The PDK used here is IHP SG13G2 with a modified .lib file: the timing, capacitance and power values were changed, while the .lef, .gds and wire RC files are unchanged. All results below are for the modified .lib, and differ from what the original PDK gives.

`config.mk`:
```
export PLATFORM = ihp-sg13g2
export DESIGN_NAME = sram_req_ctrl
export DESIGN_NICKNAME = d
export VERILOG_FILES = /design/src/rtl/sram_req_ctrl.sv
export SDC_FILE = /design/constraint.sdc
export NUM_CORES = 1
export LEC_CHECK = 0
export BUFFER_PORTS_ARGS = -buffer_cell sg13g2_buf_2
export CORE_UTILIZATION = 54
export DETAILED_ROUTE_END_ITERATION = 8
export LIB_FILES = /design/modified/sg13g2_stdcell_typ_1p20V_25C.lib
export PLACE_DENSITY = 0.95
export SLEW_MARGIN = 20
export SYNTH_ARGS = -nofsm -noshare
export SYNTH_HDL_FRONTEND = slang
export SYNTH_SLANG_ARGS = --single-unit
export TNS_END_PERCENT = 5
```
`constraint.sdc`:
```
create_clock -name clk_i -period 9.1 [get_ports clk_i]
set_clock_uncertainty 0.2 [all_clocks]
set_input_delay 2.73 -clock clk_i [delete_from_list [all_inputs] [get_ports clk_i]]
set_output_delay 2.73 -clock clk_i [all_outputs]
set_load 0.01 [all_outputs]
```
`src/rtl/sram_req_ctrl.sv`:
```
// sram_req_ctrl: turns a valid/ready request bus into single-port SRAM macro
// commands, tracks the fixed read latency and returns in-order responses
// through a small response FIFO guarded by a credit (outstanding) counter.
module sram_req_ctrl #(
  parameter int unsigned ADDR_WIDTH   = 13,
  parameter int unsigned DATA_WIDTH   = 32,
  parameter int unsigned READ_LATENCY = 1,
  parameter int unsigned RSP_DEPTH    = 2,
  localparam int unsigned NUM_WMASKS  = DATA_WIDTH / 8
) (
  input  logic                  clk_i,
  input  logic                  rst_i,
  input  logic                  req_valid_i,
  output logic                  req_ready_o,
  input  logic [31:0]           req_addr_i,
  input  logic                  req_we_i,
  input  logic [DATA_WIDTH-1:0] req_wdata_i,
  input  logic [NUM_WMASKS-1:0] req_wmask_i,
  output logic                  rsp_valid_o,
  input  logic                  rsp_ready_i,
  output logic [DATA_WIDTH-1:0] rsp_rdata_o,
  output logic                  rsp_err_o,
  output logic                  csb_o,
  output logic                  web_o,
  output logic [NUM_WMASKS-1:0] wmask_o,
  output logic [ADDR_WIDTH-1:0] addr_o,
  output logic [DATA_WIDTH-1:0] wdata_o,
  input  logic [DATA_WIDTH-1:0] rdata_i
);

  localparam int unsigned PTR_W = (RSP_DEPTH > 1) ? $clog2(RSP_DEPTH) : 1;
  localparam int unsigned CNT_W = $clog2(RSP_DEPTH + 1);
  localparam int unsigned TAIL  = READ_LATENCY - 1;

  typedef logic [PTR_W-1:0] ptr_t;
  typedef logic [CNT_W-1:0] cnt_t;

  logic                  accept;
  logic                  pop;
  logic                  push;
  logic                  req_err;
  logic                  fifo_empty;
  logic [DATA_WIDTH-1:0] push_data;

  cnt_t                  outstanding;
  cnt_t                  fifo_cnt;
  ptr_t                  wr_ptr;
  ptr_t                  rd_ptr;

  logic [READ_LATENCY-1:0] pipe_valid;
  logic [READ_LATENCY-1:0] pipe_read;
  logic [READ_LATENCY-1:0] pipe_err;

  logic [DATA_WIDTH-1:0] fifo_data [RSP_DEPTH];
  logic                  fifo_err  [RSP_DEPTH];

  function automatic ptr_t next_ptr(input ptr_t p);
    return (p == ptr_t'(RSP_DEPTH - 1)) ? '0 : p + 1'b1;
  endfunction

  assign req_err     = ((req_addr_i >> (ADDR_WIDTH + 2)) != '0) || (req_addr_i[1:0] != 2'b00);
  assign req_ready_o = !rst_i && (outstanding < cnt_t'(RSP_DEPTH));
  assign accept      = req_valid_i && req_ready_o;

  assign fifo_empty  = (fifo_cnt == '0);
  assign rsp_valid_o = !fifo_empty;
  assign pop         = rsp_valid_o && rsp_ready_i;
  assign push        = pipe_valid[TAIL];
  assign push_data   = (pipe_read[TAIL] && !pipe_err[TAIL]) ? rdata_i : '0;

  // Head entry is gated by empty so the response bus reads zero when idle.
  assign rsp_rdata_o = fifo_empty ? '0 : fifo_data[rd_ptr];
  assign rsp_err_o   = fifo_empty ? 1'b0 : fifo_err[rd_ptr];

  // Drive the SRAM command only in the accept cycle of an error-free request.
  always_comb begin
    csb_o   = 1'b1;
    web_o   = 1'b1;
    wmask_o = '0;
    addr_o  = '0;
    wdata_o = '0;
    if (accept && !req_err) begin
      csb_o   = 1'b0;
      web_o   = !req_we_i;
      addr_o  = req_addr_i[ADDR_WIDTH+1:2];
      wdata_o = req_wdata_i;
      if (req_we_i) begin
        wmask_o = req_wmask_i;
      end
    end
  end

  // Credit counter: requests accepted but whose response is not yet popped.
  always_ff @(posedge clk_i or posedge rst_i) begin
    if (rst_i) begin
      outstanding <= '0;
    end else begin
      case ({accept, pop})
        2'b10:   outstanding <= outstanding + 1'b1;
        2'b01:   outstanding <= outstanding - 1'b1;
        default: outstanding <= outstanding;
      endcase
    end
  end

  // Latency pipeline: advances every cycle, tail lines up with rdata_i.
  always_ff @(posedge clk_i or posedge rst_i) begin
    if (rst_i) begin
      pipe_valid <= '0;
      pipe_read  <= '0;
      pipe_err   <= '0;
    end else begin
      pipe_valid[0] <= accept;
      pipe_read[0]  <= !req_we_i;
      pipe_err[0]   <= req_err;
      for (int unsigned i = 1; i < READ_LATENCY; i++) begin
        pipe_valid[i] <= pipe_valid[i-1];
        pipe_read[i]  <= pipe_read[i-1];
        pipe_err[i]   <= pipe_err[i-1];
      end
    end
  end

  // Response FIFO pointers and occupancy; pop frees the head before push writes.
  always_ff @(posedge clk_i or posedge rst_i) begin
    if (rst_i) begin
      wr_ptr   <= '0;
      rd_ptr   <= '0;
      fifo_cnt <= '0;
    end else begin
      if (push) begin
        wr_ptr <= next_ptr(wr_ptr);
      end
      if (pop) begin
        rd_ptr <= next_ptr(rd_ptr);
      end
      case ({push, pop})
        2'b10:   fifo_cnt <= fifo_cnt + 1'b1;
        2'b01:   fifo_cnt <= fifo_cnt - 1'b1;
        default: fifo_cnt <= fifo_cnt;
      endcase
    end
  end

  // Response FIFO storage written at the pipeline tail.
  always_ff @(posedge clk_i or posedge rst_i) begin
    if (rst_i) begin
      for (int unsigned i = 0; i < RSP_DEPTH; i++) begin
        fifo_data[i] <= '0;
        fifo_err[i]  <= 1'b0;
      end
    end else if (push) begin
      fifo_data[wr_ptr] <= push_data;
      fifo_err[wr_ptr]  <= pipe_err[TAIL];
    end
  end

endmodule

```
`ihp-sg13g2_excerpts/config.mk`:
```
# Some lines of ihp-sg13g2/config.mk
# A value set with ?= is a default, which the design's own settings replace.
export DONT_USE_CELLS += \
sg13g2_lgcp_1 \
sg13g2_sighold \
sg13g2_slgcp_1 \
sg13g2_dfrbp_2
export MIN_ROUTING_LAYER    ?= Metal2
export MAX_ROUTING_LAYER    ?= Metal5
```
`ihp-sg13g2_excerpts/tech.lef`:
```
# Some lines of ihp-sg13g2/lef/sg13g2_tech.lef
LAYER Metal2
  TYPE ROUTING ;
  DIRECTION VERTICAL ;
  PITCH 0.48 ;
  WIDTH 0.20 ;
END Metal2
LAYER Metal3
  TYPE ROUTING ;
  DIRECTION HORIZONTAL ;
  PITCH 0.42 ;
  WIDTH 0.20 ;
END Metal3
LAYER Metal4
  TYPE ROUTING ;
  DIRECTION VERTICAL ;
  PITCH 0.48 ;
  WIDTH 0.20 ;
END Metal4
LAYER Metal5
  TYPE ROUTING ;
  DIRECTION HORIZONTAL ;
  PITCH 0.42 ;
  WIDTH 0.20 ;
END Metal5
# Some lines of ihp-sg13g2/lef/sg13g2_stdcell.lef
SITE CoreSite
  CLASS CORE ;
  SIZE 0.48 BY 3.78 ;
END CoreSite
```
`ihp-sg13g2_excerpts/setRC.tcl`:
```
# Some lines of ihp-sg13g2/setRC.tcl
# kohm/um and pF/um, for estimates until the routed wires are extracted.
set_layer_rc -layer Metal2 -resistance 2.53519E-03 -capacitance 1.69121E-04
set_layer_rc -layer Metal3 -resistance 1.54329E-03 -capacitance 1.82832E-04
set_layer_rc -layer Metal4 -resistance 6.31424E-04 -capacitance 1.66454E-04
set_layer_rc -layer Metal5 -resistance 6.84051E-04 -capacitance 8.57431E-05
set_wire_rc -signal -resistance 2.07259E-03 -capacitance 1.73072E-04
set_wire_rc -clock -resistance 2.48603E-03 -capacitance 1.44812E-04
```
`ihp-sg13g2_excerpts/modified/cells.lib`:
```
/* modified .lib: these are not the original PDK's values */
/* Excerpt of the modified library that the flow read. Cells: for some kinds of gate, the type with
   the most total area after synthesis of run 1. Some cells of the worst setup path after synthesis
   of run 1 are included. Delay tables are given for some arcs of that path, cut to the rows and
   columns near its slews and loads. The other tables are samples, cut to their first index points.
   Everything else is left out. */
/* /design/modified/sg13g2_stdcell_typ_1p20V_25C.lib (modified) */
library (sg13g2_stdcell_typ_1p20V_25C) {
  delay_model : table_lookup;
  capacitive_load_unit (1,pf);
  leakage_power_unit : "1pW";
  time_unit : "1ns";
  voltage_unit : "1V";
  nom_voltage : 1.2;
  power_lut_template (POWER_7x7ds1) {
    variable_1 : input_transition_time;
    variable_2 : total_output_net_capacitance;
  }
  lu_table_template (TIMING_DELAY_7x7ds1) {
    variable_1 : input_net_transition;
    variable_2 : total_output_net_capacitance;
  }
  power_lut_template (passive_POWER_7x1ds1) {
    variable_1 : input_transition_time;
  }
  cell (sg13g2_a21oi_1) {
    area : 9.072;
    cell_leakage_power : 46.9356;
    pin (Y) {
      direction : "output";
      function : "!((A1*A2)+B1)";
      timing () {
        related_pin : "A1";
        timing_sense : negative_unate;
        timing_type : combinational;
        cell_rise (TIMING_DELAY_7x7ds1) {
          index_1 ("0.0186, 0.0966");
          index_2 ("0.001, 0.0234, 0.039");
          values ( \
            "0.0567613, 0.216231, 0.325171", \
            "0.0879038, 0.255506, 0.364959" \
          );
        }
      }
    }
    pin (A1) {
      direction : "input";
      capacitance : 0.00232072;
    }
    pin (A2) {
      direction : "input";
      capacitance : 0.00234811;
    }
    pin (B1) {
      direction : "input";
      capacitance : 0.00221628;
    }
  }
  cell (sg13g2_and4_1) {
    area : 14.5152;
    cell_leakage_power : 60.7636;
    pin (X) {
      direction : "output";
      function : "(A*B*C*D)";
      timing () {
        related_pin : "A";
        timing_sense : positive_unate;
        timing_type : combinational;
        cell_rise (TIMING_DELAY_7x7ds1) {
          index_1 ("0.0186, 0.0966, 0.174");
          index_2 ("0.001, 0.0234");
          values ( \
            "0.141091, 0.243846", \
            "0.178386, 0.281992", \
            "0.208847, 0.31359" \
          );
        }
      }
      internal_power () {
        related_pin : "D";
        rise_power (POWER_7x7ds1) {
          index_1 ("0.0186, 0.0966");
          index_2 ("0.001, 0.0234, 0.039");
          values ( \
            "0.0167518, 0.0171461, 0.0172085", \
            "0.0164261, 0.0169218, 0.0169697" \
          );
        }
      }
    }
    pin (A) {
      direction : "input";
      capacitance : 0.00213279;
    }
    pin (B) {
      direction : "input";
      capacitance : 0.00224621;
    }
    pin (C) {
      direction : "input";
      capacitance : 0.00224207;
    }
    pin (D) {
      direction : "input";
      capacitance : 0.00224924;
    }
  }
  cell (sg13g2_buf_16) {
    area : 45.36;
    cell_leakage_power : 498.74;
    pin (X) {
      direction : "output";
      function : "A";
      timing () {
        related_pin : "A";
        timing_sense : positive_unate;
        timing_type : combinational;
        cell_rise (TIMING_DELAY_7x7ds1) {
          index_1 ("0.0186, 0.0966");
          index_2 ("0.001, 0.3744, 0.624");
          values ( \
            "0.082835, 0.192314, 0.257524", \
            "0.138543, 0.249788, 0.314861" \
          );
        }
      }
    }
    pin (A) {
      direction : "input";
      capacitance : 0.0168794;
    }
  }
  cell (sg13g2_buf_8) {
    area : 23.5872;
    pin (X) {
      direction : "output";
      function : "A";
      timing () {
        related_pin : "A";
        timing_sense : positive_unate;
        timing_type : combinational;
        cell_rise (TIMING_DELAY_7x7ds1) {
          index_1 ("0.174, 0.3294");
          index_2 ("0.001, 0.1872");
          values ( \
            "0.175048, 0.287499", \
            "0.227689, 0.346745" \
          );
        }
      }
    }
    pin (A) {
      direction : "input";
      capacitance : 0.00848012;
    }
  }
  cell (sg13g2_dfrbpq_1) {
    area : 48.9888;
    cell_leakage_power : 199.101;
    pin (Q) {
      direction : "output";
      function : "IQ";
      timing () {
        related_pin : "CLK";
        timing_sense : non_unate;
        timing_type : rising_edge;
        cell_rise (TIMING_DELAY_7x7ds1) {
          index_1 ("0.0186, 0.0966");
          index_2 ("0.001, 0.0234, 0.039");
          values ( \
            "0.312624, 0.443112, 0.529744", \
            "0.387766, 0.519404, 0.606268" \
          );
        }
      }
    }
    pin (CLK) {
      direction : "input";
      capacitance : 0.00229883;
      internal_power () {
        rise_power (passive_POWER_7x1ds1) {
          index_1 ("0.0186, 0.0966");
          values ( \
            "0.00950025, 0.00916803" \
          );
        }
      }
    }
    pin (D) {
      direction : "input";
      capacitance : 0.00117828;
    }
    pin (RESET_B) {
      direction : "input";
      capacitance : 0.00422193;
    }
    ff (IQ,IQN) {
      clear : "RESET_B'";
      clocked_on : "CLK";
      next_state : "D";
    }
  }
  cell (sg13g2_inv_1) {
    area : 5.4432;
    cell_leakage_power : 49.7725;
    pin (Y) {
      direction : "output";
      function : "!(A)";
      timing () {
        related_pin : "A";
        timing_sense : negative_unate;
        timing_type : combinational;
        cell_rise (TIMING_DELAY_7x7ds1) {
          index_1 ("0.0186, 0.0966, 0.174");
          index_2 ("0.001, 0.0234, 0.039");
          values ( \
            "0.0294075, 0.121403, 0.183236", \
            "0.0569618, 0.182152, 0.246449", \
            "0.0707268, 0.230273, 0.302069" \
          );
        }
      }
    }
    pin (A) {
      direction : "input";
      capacitance : 0.00235131;
    }
  }
  cell (sg13g2_mux2_1) {
    area : 18.144;
    cell_leakage_power : 160.12;
    pin (X) {
      direction : "output";
      function : "(!S*A0)+(S*A1)";
      timing () {
        related_pin : "A0";
        timing_sense : positive_unate;
        timing_type : combinational;
        cell_rise (TIMING_DELAY_7x7ds1) {
          index_1 ("0.0186, 0.0966, 0.174");
          index_2 ("0.001, 0.0234");
          values ( \
            "0.143861, 0.272455", \
            "0.208528, 0.337729", \
            "0.252534, 0.383361" \
          );
        }
      }
    }
    pin (A0) {
      direction : "input";
      capacitance : 0.00194638;
    }
    pin (A1) {
      direction : "input";
      capacitance : 0.00201923;
    }
    pin (S) {
      direction : "input";
      capacitance : 0.00353522;
    }
  }
  cell (sg13g2_nand2_1) {
    area : 7.2576;
    cell_leakage_power : 39.8103;
    pin (Y) {
      direction : "output";
      function : "!(A*B)";
      internal_power () {
        related_pin : "B";
        rise_power (POWER_7x7ds1) {
          index_1 ("0.0186, 0.0966, 0.174");
          index_2 ("0.001, 0.0234");
          values ( \
            "0.00205242, 0.00220766", \
            "0.00189191, 0.00206443", \
            "0.00201432, 0.00199954" \
          );
        }
      }
    }
    pin (A) {
      direction : "input";
      capacitance : 0.00227988;
    }
    pin (B) {
      direction : "input";
      capacitance : 0.00235271;
    }
  }
  cell (sg13g2_nand2_2) {
    area : 10.8864;
    pin (Y) {
      direction : "output";
      function : "!(A*B)";
      timing () {
        related_pin : "B";
        timing_sense : negative_unate;
        timing_type : combinational;
        cell_fall (TIMING_DELAY_7x7ds1) {
          index_1 ("0.0966, 0.174, 0.3294");
          index_2 ("0.001, 0.0468, 0.078");
          values ( \
            "0.0797241, 0.236513, 0.329932", \
            "0.0983096, 0.280367, 0.378019", \
            "0.121538, 0.352366, 0.46174" \
          );
        }
      }
    }
    pin (A) {
      direction : "input";
      capacitance : 0.00441738;
    }
    pin (B) {
      direction : "input";
      capacitance : 0.00451337;
    }
  }
  cell (sg13g2_nand4_1) {
    area : 10.8864;
    pin (Y) {
      direction : "output";
      function : "!(A*B*C*D)";
      timing () {
        related_pin : "D";
        timing_sense : negative_unate;
        timing_type : combinational;
        cell_fall (TIMING_DELAY_7x7ds1) {
          index_1 ("0.0186, 0.0966, 0.174");
          index_2 ("0.001, 0.0234, 0.039");
          values ( \
            "0.115309, 0.362637, 0.53298", \
            "0.151224, 0.403079, 0.573924", \
            "0.175835, 0.435676, 0.607269" \
          );
        }
      }
    }
    pin (A) {
      direction : "input";
      capacitance : 0.00226811;
    }
    pin (B) {
      direction : "input";
      capacitance : 0.00237817;
    }
    pin (C) {
      direction : "input";
      capacitance : 0.00239297;
    }
    pin (D) {
      direction : "input";
      capacitance : 0.00236948;
    }
  }
  cell (sg13g2_nor4_2) {
    area : 21.7728;
    cell_leakage_power : 101.763;
    pin (Y) {
      direction : "output";
      function : "!(A+B+C+D)";
      timing () {
        related_pin : "A";
        timing_sense : negative_unate;
        timing_type : combinational;
        cell_rise (TIMING_DELAY_7x7ds1) {
          index_1 ("0.0186, 0.0966");
          index_2 ("0.001, 0.0468, 0.078");
          values ( \
            "0.159022, 0.552143, 0.815806", \
            "0.195424, 0.589332, 0.853942" \
          );
        }
      }
      timing () {
        related_pin : "D";
        timing_sense : negative_unate;
        timing_type : combinational;
        cell_rise (TIMING_DELAY_7x7ds1) {
          index_1 ("0.0186, 0.0966");
          index_2 ("0.001, 0.0468");
          values ( \
            "0.0890402, 0.486077", \
            "0.123748, 0.522709" \
          );
        }
      }
    }
    pin (A) {
      direction : "input";
      capacitance : 0.00414639;
    }
    pin (B) {
      direction : "input";
      capacitance : 0.00411636;
    }
    pin (C) {
      direction : "input";
      capacitance : 0.00408388;
    }
    pin (D) {
      direction : "input";
      capacitance : 0.00398446;
    }
  }
  cell (sg13g2_o21ai_1) {
    area : 9.072;
    cell_leakage_power : 79.7832;
    pin (Y) {
      direction : "output";
      function : "!((A1+A2)*B1)";
      timing () {
        related_pin : "A1";
        timing_sense : negative_unate;
        timing_type : combinational;
        cell_rise (TIMING_DELAY_7x7ds1) {
          index_1 ("0.0186, 0.0966");
          index_2 ("0.001, 0.0234, 0.039");
          values ( \
            "0.0728572, 0.243753, 0.360773", \
            "0.10393, 0.279075, 0.396402" \
          );
        }
      }
    }
    pin (A1) {
      direction : "input";
      capacitance : 0.00259609;
    }
    pin (A2) {
      direction : "input";
      capacitance : 0.00257226;
    }
    pin (B1) {
      direction : "input";
      capacitance : 0.00247142;
    }
  }
  cell (sg13g2_xnor2_1) {
    area : 14.5152;
    cell_leakage_power : 89.5928;
    pin (Y) {
      direction : "output";
      function : "!(A^B)";
      timing () {
        related_pin : "A";
        timing_sense : non_unate;
        timing_type : combinational;
        cell_rise (TIMING_DELAY_7x7ds1) {
          index_1 ("0.0186, 0.0966, 0.174");
          index_2 ("0.001, 0.0234, 0.039");
          values ( \
            "0.0805062, 0.275894, 0.408994", \
            "0.121268, 0.323503, 0.457141", \
            "0.14659, 0.364623, 0.499416" \
          );
        }
      }
    }
    pin (A) {
      direction : "input";
      capacitance : 0.00505961;
    }
    pin (B) {
      direction : "input";
      capacitance : 0.00457948;
    }
  }
}
```
(results with the modified .lib)
* Word level (Yosys, flattened, before mapping) *
Index checks and enable logic that the tools add are counted.

word-level totals
  output and inout port bits = 86
  input port bits = 105
  logic and storage cells = 69
  register bits = 75

operators by class
  muxes and demuxes = 25
  equal/unequal tests = 4
  $lt $le $gt $ge = 4
  bitwise logic cells = 2
  reductions and logical operators = 17
  $add $sub $neg = 6

operator list
  operator             count
  $mux 32              7
  $bwmux 64            1
  $demux 32 s1         1
  $reduce_bool 32->1   1
  $mux 13              1
  $mux 1               9
  $mux 4               2
  $pmux 2 s2           2
  $logic_and 1x1->1    6
  $reduce_bool 2->1    3
  $logic_not 1->1      5
  $add 2x1->2 const B  2
  $eq 2x1->1 const B   2
  $eq 2x2->1 const B   2
  $ge 2x2->1 const B   2
  $not 1->2            2
  $sub 2x1->2 const B  2
  $add 1x1->1 const B  2
  $bwmux 2             1
  $logic_not 2->1      1
  $lt 2x1->1 const B   1
  $lt 2x2->1 const B   1
  $demux 1 s1          1
  $logic_or 1x1->1     1

* Logic depth before layout (Yosys ltp) *
Gate-level depths: netlist of run 1.

  depth in word-level cells = 6
  gate-level depth with buffers = 7
  depth with buffers taken out = 5

* Worst setup path before layout of run 1 *
OpenSTA, ideal clock, no wires.

  path type = input -> output
  start point = in req_addr_i[17]
  end point = out web_o
  cell stages on the path = 6
  required time = 6.170 ns
  arrival time = 3.792 ns
  slack = 2.378 ns
  path buffers = 2
  cells stage by stage = nor4_2 -> nand2_2 -> nor4_2 -> buf_8 -> buf_16 -> nand4_1

on the way
  cells in the longest elaborated chain, start to end = 5

ends and longest elaborated chain
  element             RTL line  RTL
  start, declared     15        input logic [31:0] req_addr_i,
  $reduce_bool 32->1  61        assign req_err = ((req_addr_i >> (ADDR_WIDTH + 2)) != '0) || (req_addr_i[1:0] != 2'b00);
  $logic_or 1x1->1    61
  $logic_not 1->1     82        if (accept && !req_err) begin
  $logic_and 1x1->1   82
  $mux 1              82
  end, declared       24        output logic web_o,

Every way passes these cells.

* Final worst setup path of run 1 *
  start point = in req_addr_i[17]
  end point = out wdata_o[4]

on the way
  cells in the longest elaborated chain, start to end = 5

ends and longest elaborated chain
  element             RTL line  RTL
  $reduce_bool 32->1  61
  $logic_or 1x1->1    61
  $logic_not 1->1     82
  $logic_and 1x1->1   82
  $mux 32             82
  end, declared       27        output logic [DATA_WIDTH-1:0] wdata_o,

Every way passes these cells.

* Use of the excerpt's cells after synthesis of run 1 *
instances and area
  cell                           count  area (um^2)
  dfrbpq_1                       75     3,674.2
  nand2_1                        132    958.0
  and4_1                         49     711.2
  o21ai_1                        67     607.8
  a21oi_1                        35     317.5
  buf_16                         5      226.8
  nor4_2                         3      65.3
  xnor2_1                        4      58.1
  buf_8                          2      47.2
  mux2_1                         2      36.3
  inv_1                          5      27.2
  nand2_2                        1      10.9
  nand4_1                        1      10.9
  types not in the excerpt (13)  97     854.5
  total                          478    7,605.9

* Slew, load and delay along the worst setup path after synthesis of run 1 *
OpenSTA, ideal clock, no wires.

start of the path
  path type = input -> output
  input arrival = 2.7300 ns

arcs
  cell     timing arc  edges         input slew (ns)  fanout  load capacitance (pF)  arc delay (ns)  output arrival (ns)
  nor4_2   A -> Y      fall -> rise  0.0000           1       0.0047                 0.1821          2.9121
  nand2_2  B -> Y      rise -> fall  0.1451           1       0.0038                 0.1021          3.0142
  nor4_2   D -> Y      fall -> rise  0.0635           1       0.0086                 0.1753          3.1895
  buf_8    A -> X      rise -> rise  0.1959           7       0.0904                 0.2369          3.4264
  buf_16   A -> X      rise -> rise  0.0937           10      0.0234                 0.1432          3.5695
  nand4_1  D -> Y      rise -> fall  0.0346           1       0.0100                 0.2224          3.7920

at the end point
  arrival time = 3.7920 ns
  required time = 6.1700 ns
  slack = 2.3780 ns

(results with the modified .lib)
==> results of run 1 <==
cell usage after synthesis:
library cell  count
inv_2             1
mux2_1            2
nand2_2           1
buf_8             2
nor2_1            2
and4_1           49
buf_2            18
inv_1             5
nor4_2            3
nand2_1         132
buf_1            25
nor2_2            1
xnor2_1           4
xor2_1            2
a22oi_1           1
a21oi_1          35
nor4_1            2
dfrbpq_1         75
o21ai_1          67
nor2b_1           2
and2_1            5
nand4_1           1
nand3_1           2
and3_1            2
nand2b_1         34
buf_16            5
how the worst max path moves through the flow:
stage | from | endpoint | depth (start not counted)
2_1_floorplan | req_addr_i[17] | web_o | 6
3_3_place_gp | req_addr_i[17] | wdata_o[3] | 9
3_5_place_dp | req_addr_i[17] | wdata_o[4] | 9
4_1_cts | req_addr_i[17] | wdata_o[4] | 9
5_1_grt | req_addr_i[28] | wdata_o[4] | 9
6_report | req_addr_i[17] | wdata_o[4] | 9
kinds of logic after synthesis:
logic type      synth area share, %
compound gates                 12.3
simple gates                   29.2
buf+inv                        8.59
xor+xnor                       1.15
mux                           0.477
flops                          48.3
flip-flops by register name (all words and copies together), names as in the netlist:
signal	count
fifo_cnt	2
fifo_data	64
fifo_err	2
outstanding	2
pipe_err	1
pipe_read	1
pipe_valid	1
rd_ptr	1
wr_ptr	1
power groups by stage:
stage | clock [mW] | sequential (mW) | combinational (mW)
after detailed placement | 0 | 0.468 | 0.153
after global placement | 0 | 0.465 | 0.146
after floorplan | 0 | 0.460 | 0.107
final | 0.181 | 0.461 | 0.155
after global routing | 0.196 | 0.465 | 0.172
after CTS | 0.183 | 0.461 | 0.153
area by class of cell:
class                           count  area, µm²  share of cell area [%]
Clock buffer                       17        392                    4.06
Clock inverter                      5       27.2                   0.282
Inverter                            6       34.5                   0.357
Multi-Input combinational cell    347       3280                    34.0
Sequential cell                    75       3670                    38.1
Timing Repair Buffer              261       2240                    23.2
routing by layer:
metal   track usage (%)  up-vias  part of all wire (%)
Metal5                0        -                     0
Metal4                0        0                   2.8
Metal3             15.3      119                    43
Metal2             27.2     1927                    54
Metal1                -     2145                     -
critical path: stages:
cell and delay [ns]:
buf_2 0.08, nor4_2 0.20, nand2_2 0.11, nor4_2 0.35, buf_1 0.30, buf_1 0.26, buf_1 0.28, and4_1 0.25
buf_2 0.15
metrics by stage:
stage	cell area [µm²]	utilization [%]	std cells	hold slack, ns
after detailed placement	9230	66.7	689	0.302
after floorplan	7610	-	478	0.277
after global routing	9650	69.7	711	0.359
final	9650	69.7	711	0.329
after global placement	9230	66.7	689	0.294
after CTS	9650	69.7	711	0.333
cell usage in the layout (no fill, tap or decap):
master | synthesis | final
buf_8 | 2 | 16
nor4_2 | 3 | 3
dfrbpq_1 | 75 | 75
and2_1 | 5 | 5
and3_1 | 2 | 2
nor2_1 | 2 | 2
and4_1 | 49 | 49
buf_1 | 25 | 71
nand2_2 | 1 | 1
nand4_1 | 1 | 1
nand2b_1 | 34 | 34
buf_2 | 18 | 190
o21ai_1 | 67 | 67
nand2_1 | 132 | 132
a22oi_1 | 1 | 1
xor2_1 | 2 | 2
mux2_1 | 2 | 2
inv_2 | 1 | 1
inv_1 | 5 | 10
a21oi_1 | 35 | 35
buf_4 | 0 | 1
nand3_1 | 2 | 2
xnor2_1 | 4 | 4
nor2_2 | 1 | 1
nor2b_1 | 2 | 2
nor4_1 | 2 | 2
==> results.txt, run 1 <==
post-CTS repair timing setup buffer count = 0
fmax = 131 MHz
IR drop worst, VDD = 1630 µV
CP Data Arrival Time = 4.71 ns
core box area = 0.0138 mm²
number of violations of the max-capacitance limit = 0
RSZ-0062 raised after global routing = no
critical hold path startpoint = fifo_data[14]$_DFFE_PP0P_
CTS tree = built
part of the cycle the worst path needs = 84.0%
starting DRC count in detailed routing = 221
Static Leak = 174 nW
HP Class = reg -> reg
die extent in y = 154 µm
Sink Count = 75
setup-violating endpoint count in the final report = 0
antenna cell count = 0
post_cts resized = 0
total routed wirelength = 18.2 mm
cell at the root of the clock tree = buf_4
Wirelength per Cell = 25.6 µm
number of cell instances on the worst register-to-register path = 7
global-route wire length before repair = 27.8 mm
Seq cells post-synth = 75
ranking of synthesized cells by area = dfrbpq_1 48%, nand2_1 13%, and4_1 9.4%
fill cell total of the finished layout = 656
worst reg2reg endpoint = fifo_data[51]$_DFFE_PP0P_
pre-CTS WS = 1.47 ns
tap cell count = 0
number of levels in the clock H-tree = 4
antenna violations before repair = 0
via count = 4,191
kind of critical path = in -> out
TritonCTS Buffers = 17
power after layout = 797 µW
per-cell via count in the routed design = 5.89
Slew Viols, Final = 0
number of standard cells after synthesis = 478
Startpoint Class = primary input
die width = 154 µm
violations in the final reports = max-fanout violations
# rows = 31
result of the run = finished with violations
Switching Share = 23.1%
detailed-routing wirelength on Metal2 = 9.88 mm
total track usage = 10.3%
fraction of post-synthesis cell area in the top cell type by area = 48.3%
GPL Wtd Cong = 0.654
Metal3 Routed Length = 7.79 mm
Register-to-Register Setup Slack = 6.71 ns
nets@finish = 813
clock transition time at the flip-flop clock pins of the worst setup and hold paths = 0.05 ns
proportion of layout cells with a drive suffix above 1 = 30.0%
maximum clock insertion buffer count = 2
Post-Syn Nets = 583
worst relative slew slack = 82.0%
Residual DRC = 0
Hold Fails Final Rpt = 0
count of yosys warnings during synthesis = 1
remaining antenna violation count = 0
Total Negative Setup Slacks = 0 ns
PwrDens = 82.6 mW/mm²
number of max-fanout violations in the final report = 1
portion of total power attributed to sequential cells = 57.9%
design internal power = 613 µW
Metal4 routed wirelength = 507 µm
Buffers on Ports = 190
Detail Placement HPWL = 14.9 mm
Tightest Pin Transition = 0.451 ns
total standard cell area after synthesis = 0.00761 mm²
critical path fanouts, max = 8
Clock Latency Late Sink = 0.51 ns
vias in the first global route = 4,172
clock power share = 22.7%
maximum number of pins on one net before global-route repair = 17
number of hold buffers added after cts = 0
first drt pass iteration count = 4
Worst EP required = 6.17 ns
signed area change from the synthesized netlist to the final layout = 26.8%
die area = 0.0236 mm²
number of distinct standard cells referenced by the synthesized netlist = 26
critical register-to-register path startpoint = pipe_valid$_DFF_PP0_
combinational group share of total power = 19.4%
Min-Delay Path Depth = 2
Synth area leader = dfrbpq_1
shortest period the worst path allows = 7.64 ns
final critical-path setup slack = 1.46 ns
Ports = 191
Worst Setup End Kind = output port
switching power = 184 µW
overflow left after global routing = 0
sequential fraction of the synthesis area = 48.3%
Post-Syn Area per Cell = 15.9 µm²
starting utilization of the core area = 55.0%
worst hold path endpoint = fifo_data[14]$_DFFE_PP0P_
No activity file was read; power rests on OpenSTA's default activity.
==> run 2: changes to the inputs <==
--- a/config.mk
+++ b/config.mk
@@ -6,10 +6,10 @@
 export NUM_CORES = 1
 export LEC_CHECK = 0
 export BUFFER_PORTS_ARGS = -buffer_cell sg13g2_buf_2
-export CORE_UTILIZATION = 54
+export CORE_UTILIZATION = 45
 export DETAILED_ROUTE_END_ITERATION = 8
 export LIB_FILES = /design/modified/sg13g2_stdcell_typ_1p20V_25C.lib
-export PLACE_DENSITY = 0.95
+export PLACE_DENSITY = 0.87
 export SLEW_MARGIN = 20
 export SYNTH_ARGS = -nofsm -noshare
 export SYNTH_HDL_FRONTEND = slang
==> constraint.sdc (replaced) <==
create_clock -name clk_i -period 6.4 [get_ports clk_i]
set_clock_uncertainty 0.2 [all_clocks]
set_input_delay 1.92 -clock clk_i [delete_from_list [all_inputs] [get_ports clk_i]]
set_output_delay 1.92 -clock clk_i [all_outputs]
set_load 0.01 [all_outputs]
(results with the modified .lib)
==> run 2 against run 1 <==
The flow still finishes with violations (max-fanout violations). Sequential power grew 42%. Flip-flop and latch count is the same. Utilization shrank 12 points.
==> results.txt, run 2 (same netlist as run 1, synthesis figures left out) <==
Slew Viols, Final = 0
antenna cell count = 0
most used cells in the layout excluding fill and tap cells = 190 x buf_2, 132 x nand2_1, 75 x dfrbpq_1, 74 x buf_1, 67 x o21ai_1
Min-Delay Path Depth = 2
signed area change from the synthesized netlist to the final layout = 27.3%
Worst EP required = 4.28 ns
number of cell instances on the worst register-to-register path = 7
proportion of layout cells with a drive suffix above 1 = 29.9%
die area = 0.0272 mm²
Ports = 191
starting DRC count in detailed routing = 195
Startpoint Class = primary input
number of hold buffers added after cts = 0
TritonCTS Buffers = 17
setup-violating endpoint count in the final report = 0
core box area = 0.0167 mm²
RSZ-0062 raised after global routing = no
result of the run = finished with violations
IR drop worst, VDD = 1970 µV
Worst Hold Slack = 0.330 ns
Clock Latency Late Sink = 0.52 ns
first drt pass iteration count = 5
tap cell count = 0
nets@finish = 817
kind of critical path = in -> out
number of flip-flops in the largest register = 64
Total Negative Setup Slacks = 0 ns
shortest period the worst path allows = 5.80 ns
per-cell via count in the routed design = 5.86
PwrDens = 117 mW/mm²
number of max-fanout violations in the final report = 1
starting utilization of the core area = 45.7%
top register by number of flip-flops = fifo_data
post-CTS repair timing setup buffer count = 0
# rows = 34
Residual DRC = 0
die extent in y = 165 µm
Sink Count = 75
remaining antenna violation count = 0
part of the cycle the worst path needs = 90.7%
die width = 165 µm
total routed wirelength = 18.8 mm
Worst Setup End Kind = output port
maximum number of pins on one net before global-route repair = 17
critical path fanouts, max = 8
worst relative slew slack = 80.0%
total track usage = 9.28%
maximum clock insertion buffer count = 2
fmax = 172 MHz
GPL Wtd Cong = 0.651
Detail Placement HPWL = 15.3 mm
antenna violations before repair = 0
CTS tree = built
Buffers on Ports = 190
CP Data Arrival Time = 3.68 ns
Hold Fails Final Rpt = 0
post_cts resized = 0
Static Leak = 277 nW
cell at the root of the clock tree = buf_4
number of violations of the max-capacitance limit = 0
number of levels in the clock H-tree = 4
violations in the final reports = max-fanout violations
overflow left after global routing = 0
most common cell after layout, fill and taps aside = buf_2
HP Class = reg -> reg
Tightest Pin Transition = 0.500 ns
via count = 4,187
clock transition time at the flip-flop clock pins of the worst setup and hold paths = 0.05 ns
Wirelength per Cell = 26.3 µm
global-route wire length before repair = 28.5 mm
vias in the first global route = 4,169
## run 2: metrics by stage
step / util [%] / worst slack [ns] / cells / instance area, µm² / power [mW]
final: 58.1 / 0.598 / 715 / 9680 / 1.14
after global routing: 58.1 / 0.416 / 715 / 9680 / 1.19
after CTS: 58.1 / 0.612 / 715 / 9680 / 1.14
after global placement: 55.6 / 0.710 / 692 / 9260 / 0.871
after floorplan: - / 1.30 / 478 / 7610 / 0.806
after detailed placement: 55.6 / 0.617 / 693 / 9260 / 0.886
## run 2: power by group
part           switching [mW]  internal [mW]  total, mW
combinational           0.123          0.101      0.224
clock                   0.114          0.142      0.256
sequential             0.0258          0.629      0.655
total                   0.263          0.872       1.14
## run 2: cell type report
type / count / area (µm²)
Sequential cell: 75 / 3670
Fill cell: 927 / 6970
Timing Repair Buffer: 265 / 2280
Inverter: 6 / 34.5
Clock buffer: 17 / 392
Multi-Input combinational cell: 347 / 3280
Clock inverter: 5 / 27.2
## run 2: critical path, stage by stage
cell	delay, ns
buf_2	0.09
nor4_2	0.21
nand2_2	0.11
nor4_2	0.35
buf_4	0.33
buf_1	0.26
and4_1	0.27
buf_2	0.14
## run 2: layer usage
layer	track usage, %	up-vias	wire, µm
Metal3	14.4	81	8380
Metal2	23.7	1944	10100
Metal5	0	-	0
Metal4	0.0508	0	289
Metal1	-	2162	-
## run 2: path summary, 6_finish.rpt
path	startpoint	end	slack, ns
setup / recovery	req_addr_i[17]	wdata_o[1]	0.60
hold / removal	fifo_data[8]$_DFFE_PP0P_	fifo_data[8]$_DFFE_PP0P_	0.33
setup reg to reg	pipe_valid$_DFF_PP0_	fifo_data[6]$_DFFE_PP0P_	3.93
hold reg to reg	fifo_data[8]$_DFFE_PP0P_	fifo_data[8]$_DFFE_PP0P_	0.33
max in group asynchronous	rst_i	fifo_data[51]$_DFFE_PP0P_	2.84
min in group asynchronous	rst_i	pipe_err$_DFF_PP0_	1.75
==> run 3: changes to the inputs <==
--- a/config.mk
+++ b/config.mk
@@ -10,6 +10,7 @@
 export DETAILED_ROUTE_END_ITERATION = 8
 export LIB_FILES = /design/modified/sg13g2_stdcell_typ_1p20V_25C.lib
 export PLACE_DENSITY = 0.87
+export REMOVE_ABC_BUFFERS = 1
 export SLEW_MARGIN = 20
 export SYNTH_ARGS = -nofsm -noshare
 export SYNTH_HDL_FRONTEND = slang
(results with the modified .lib)
==> run 3 against run 2 <==
The flow still finishes with violations (max-fanout violations). Worst setup slack worse by 0.10 ns. Global-route usage is 0.19 points higher. Total power is 0.48% lower. Largest power group unchanged.
==> results.txt, run 3 (same netlist as run 1, synthesis figures left out) <==
via count = 4,206
Detail Placement HPWL = 15.8 mm
per-cell via count in the routed design = 5.91
number of max-fanout violations in the final report = 1
TritonCTS Buffers = 17
die extent in y = 165 µm
Wirelength per Cell = 26.6 µm
signed area change from the synthesized netlist to the final layout = 27.0%
fill cell total of the finished layout = 925
number of violations of the max-capacitance limit = 0
Hold Fails Final Rpt = 0
fmax = 169 MHz
Residual DRC = 0
Worst Hold Slack = 0.330 ns
HP Class = reg -> reg
starting DRC count in detailed routing = 261
part of the cycle the worst path needs = 92.3%
Clock Latency Late Sink = 0.51 ns
number of flip-flops in the largest register = 64
PwrDens = 117 mW/mm²
total track usage = 9.47%
vias in the first global route = 4,310
result of the run = finished with violations
tap cell count = 0
antenna cell count = 0
nets@finish = 814
cell count after placement = 690
remaining antenna violation count = 0
overflow left after global routing = 0
Sink Count = 75
CP Data Arrival Time = 3.78 ns
setup-violating endpoint count in the final report = 0
violations in the final reports = max-fanout violations
non-filler cells, final = 712
clock transition time at the flip-flop clock pins of the worst setup and hold paths = 0.05 ns
post-CTS repair timing setup buffer count = 0
Total Negative Setup Slacks = 0 ns
Slew Viols, Final = 0
starting utilization of the core area = 45.7%
kind of critical path = in -> out
global-route wire length before repair = 28.9 mm
power after layout = 1.13 mW
final critical-path setup slack = 0.495 ns
most used cells in the layout excluding fill and tap cells = 192 x buf_2, 132 x nand2_1, 75 x dfrbpq_1, 70 x buf_1, 67 x o21ai_1
Worst EP required = 4.28 ns
cell at the root of the clock tree = buf_4
Worst Setup End Kind = output port
post_cts resized = 0
RSZ-0062 raised after global routing = no
CTS tree = built
most common cell after layout, fill and taps aside = buf_2
shortest period the worst path allows = 5.90 ns
Startpoint Class = primary input
GPL Wtd Cong = 0.636
Ports = 191
maximum number of pins on one net before global-route repair = 17
core box area = 0.0167 mm²
die area = 0.0272 mm²
number of hold buffers added after cts = 0
die width = 165 µm
worst relative slew slack = 80.0%
proportion of layout cells with a drive suffix above 1 = 30.2%
Tightest Pin Transition = 0.503 ns
IR drop worst, VDD = 3190 µV
maximum clock insertion buffer count = 2
antenna violations before repair = 0
pre-CTS WS = 0.557 ns
number of levels in the clock H-tree = 4
# rows = 34
top register by number of flip-flops = fifo_data
Static Leak = 277 nW
Buffers on Ports = 190
total routed wirelength = 19.0 mm
critical path fanouts, max = 8
first drt pass iteration count = 4
## run 3: cell types whose count changed in the layout (fill, tap and decap cells not counted), sizes merged
cell / delta
buf: -3
## run 3: layer usage
layer	global-route usage (%)	routed length, µm
Metal2	23.2	9100
Metal3	15.5	9130
Metal4	0	718
Metal5	0	0
## run 3: power by group
group	internal [mW]	switching [mW]
Clock	0.141	0.114
Sequential	0.629	0.0248
Combinational	0.101	0.120
Total	0.871	0.258
## run 3: layout make-up
type / instances / area (µm²) / area share (%)
repair buffers: 262 / 2250 / 23.3
multi-input cells: 347 / 3280 / 34.0
clock buffers: 17 / 392 / 4.06
inverters: 6 / 34.5 / 0.357
flip-flops and latches: 75 / 3670 / 38.0
clock inverters: 5 / 27.2 / 0.282
## run 3: path summary, 6_finish.rpt
check / from / end / slack, ns / depth (start not counted)
worst max-delay path: req_addr_i[17] / wdata_o[9] / 0.50 / 8
worst min-delay path: fifo_data[8]$_DFFE_PP0P_ / fifo_data[8]$_DFFE_PP0P_ / 0.33 / 2
worst max register to register: pipe_valid$_DFF_PP0_ / fifo_data[48]$_DFFE_PP0P_ / 3.67 / 8
worst min register to register: fifo_data[8]$_DFFE_PP0P_ / fifo_data[8]$_DFFE_PP0P_ / 0.33 / 2
max in group asynchronous: rst_i / fifo_data[38]$_DFFE_PP0P_ / 3.21 / 5
min in group asynchronous: rst_i / outstanding[0]$_DFFE_PP0P_ / 2.02 / 3
## run 3: worst max-delay path, stage by stage
cell and delay (ns):
buf_2 0.08, nor4_2 0.24, nand2_2 0.12, nor4_2 0.38, buf_1 0.35, buf_1 0.28
and4_1 0.26, buf_2 0.15
## run 3: through the flow
step | util (%) | instance area (µm²)
after floorplan | - | 6990
after global placement | 55.5 | 9240
after detailed placement | 55.5 | 9240
after CTS | 58.0 | 9660
after global routing | 58.0 | 9660
final | 58.0 | 9660
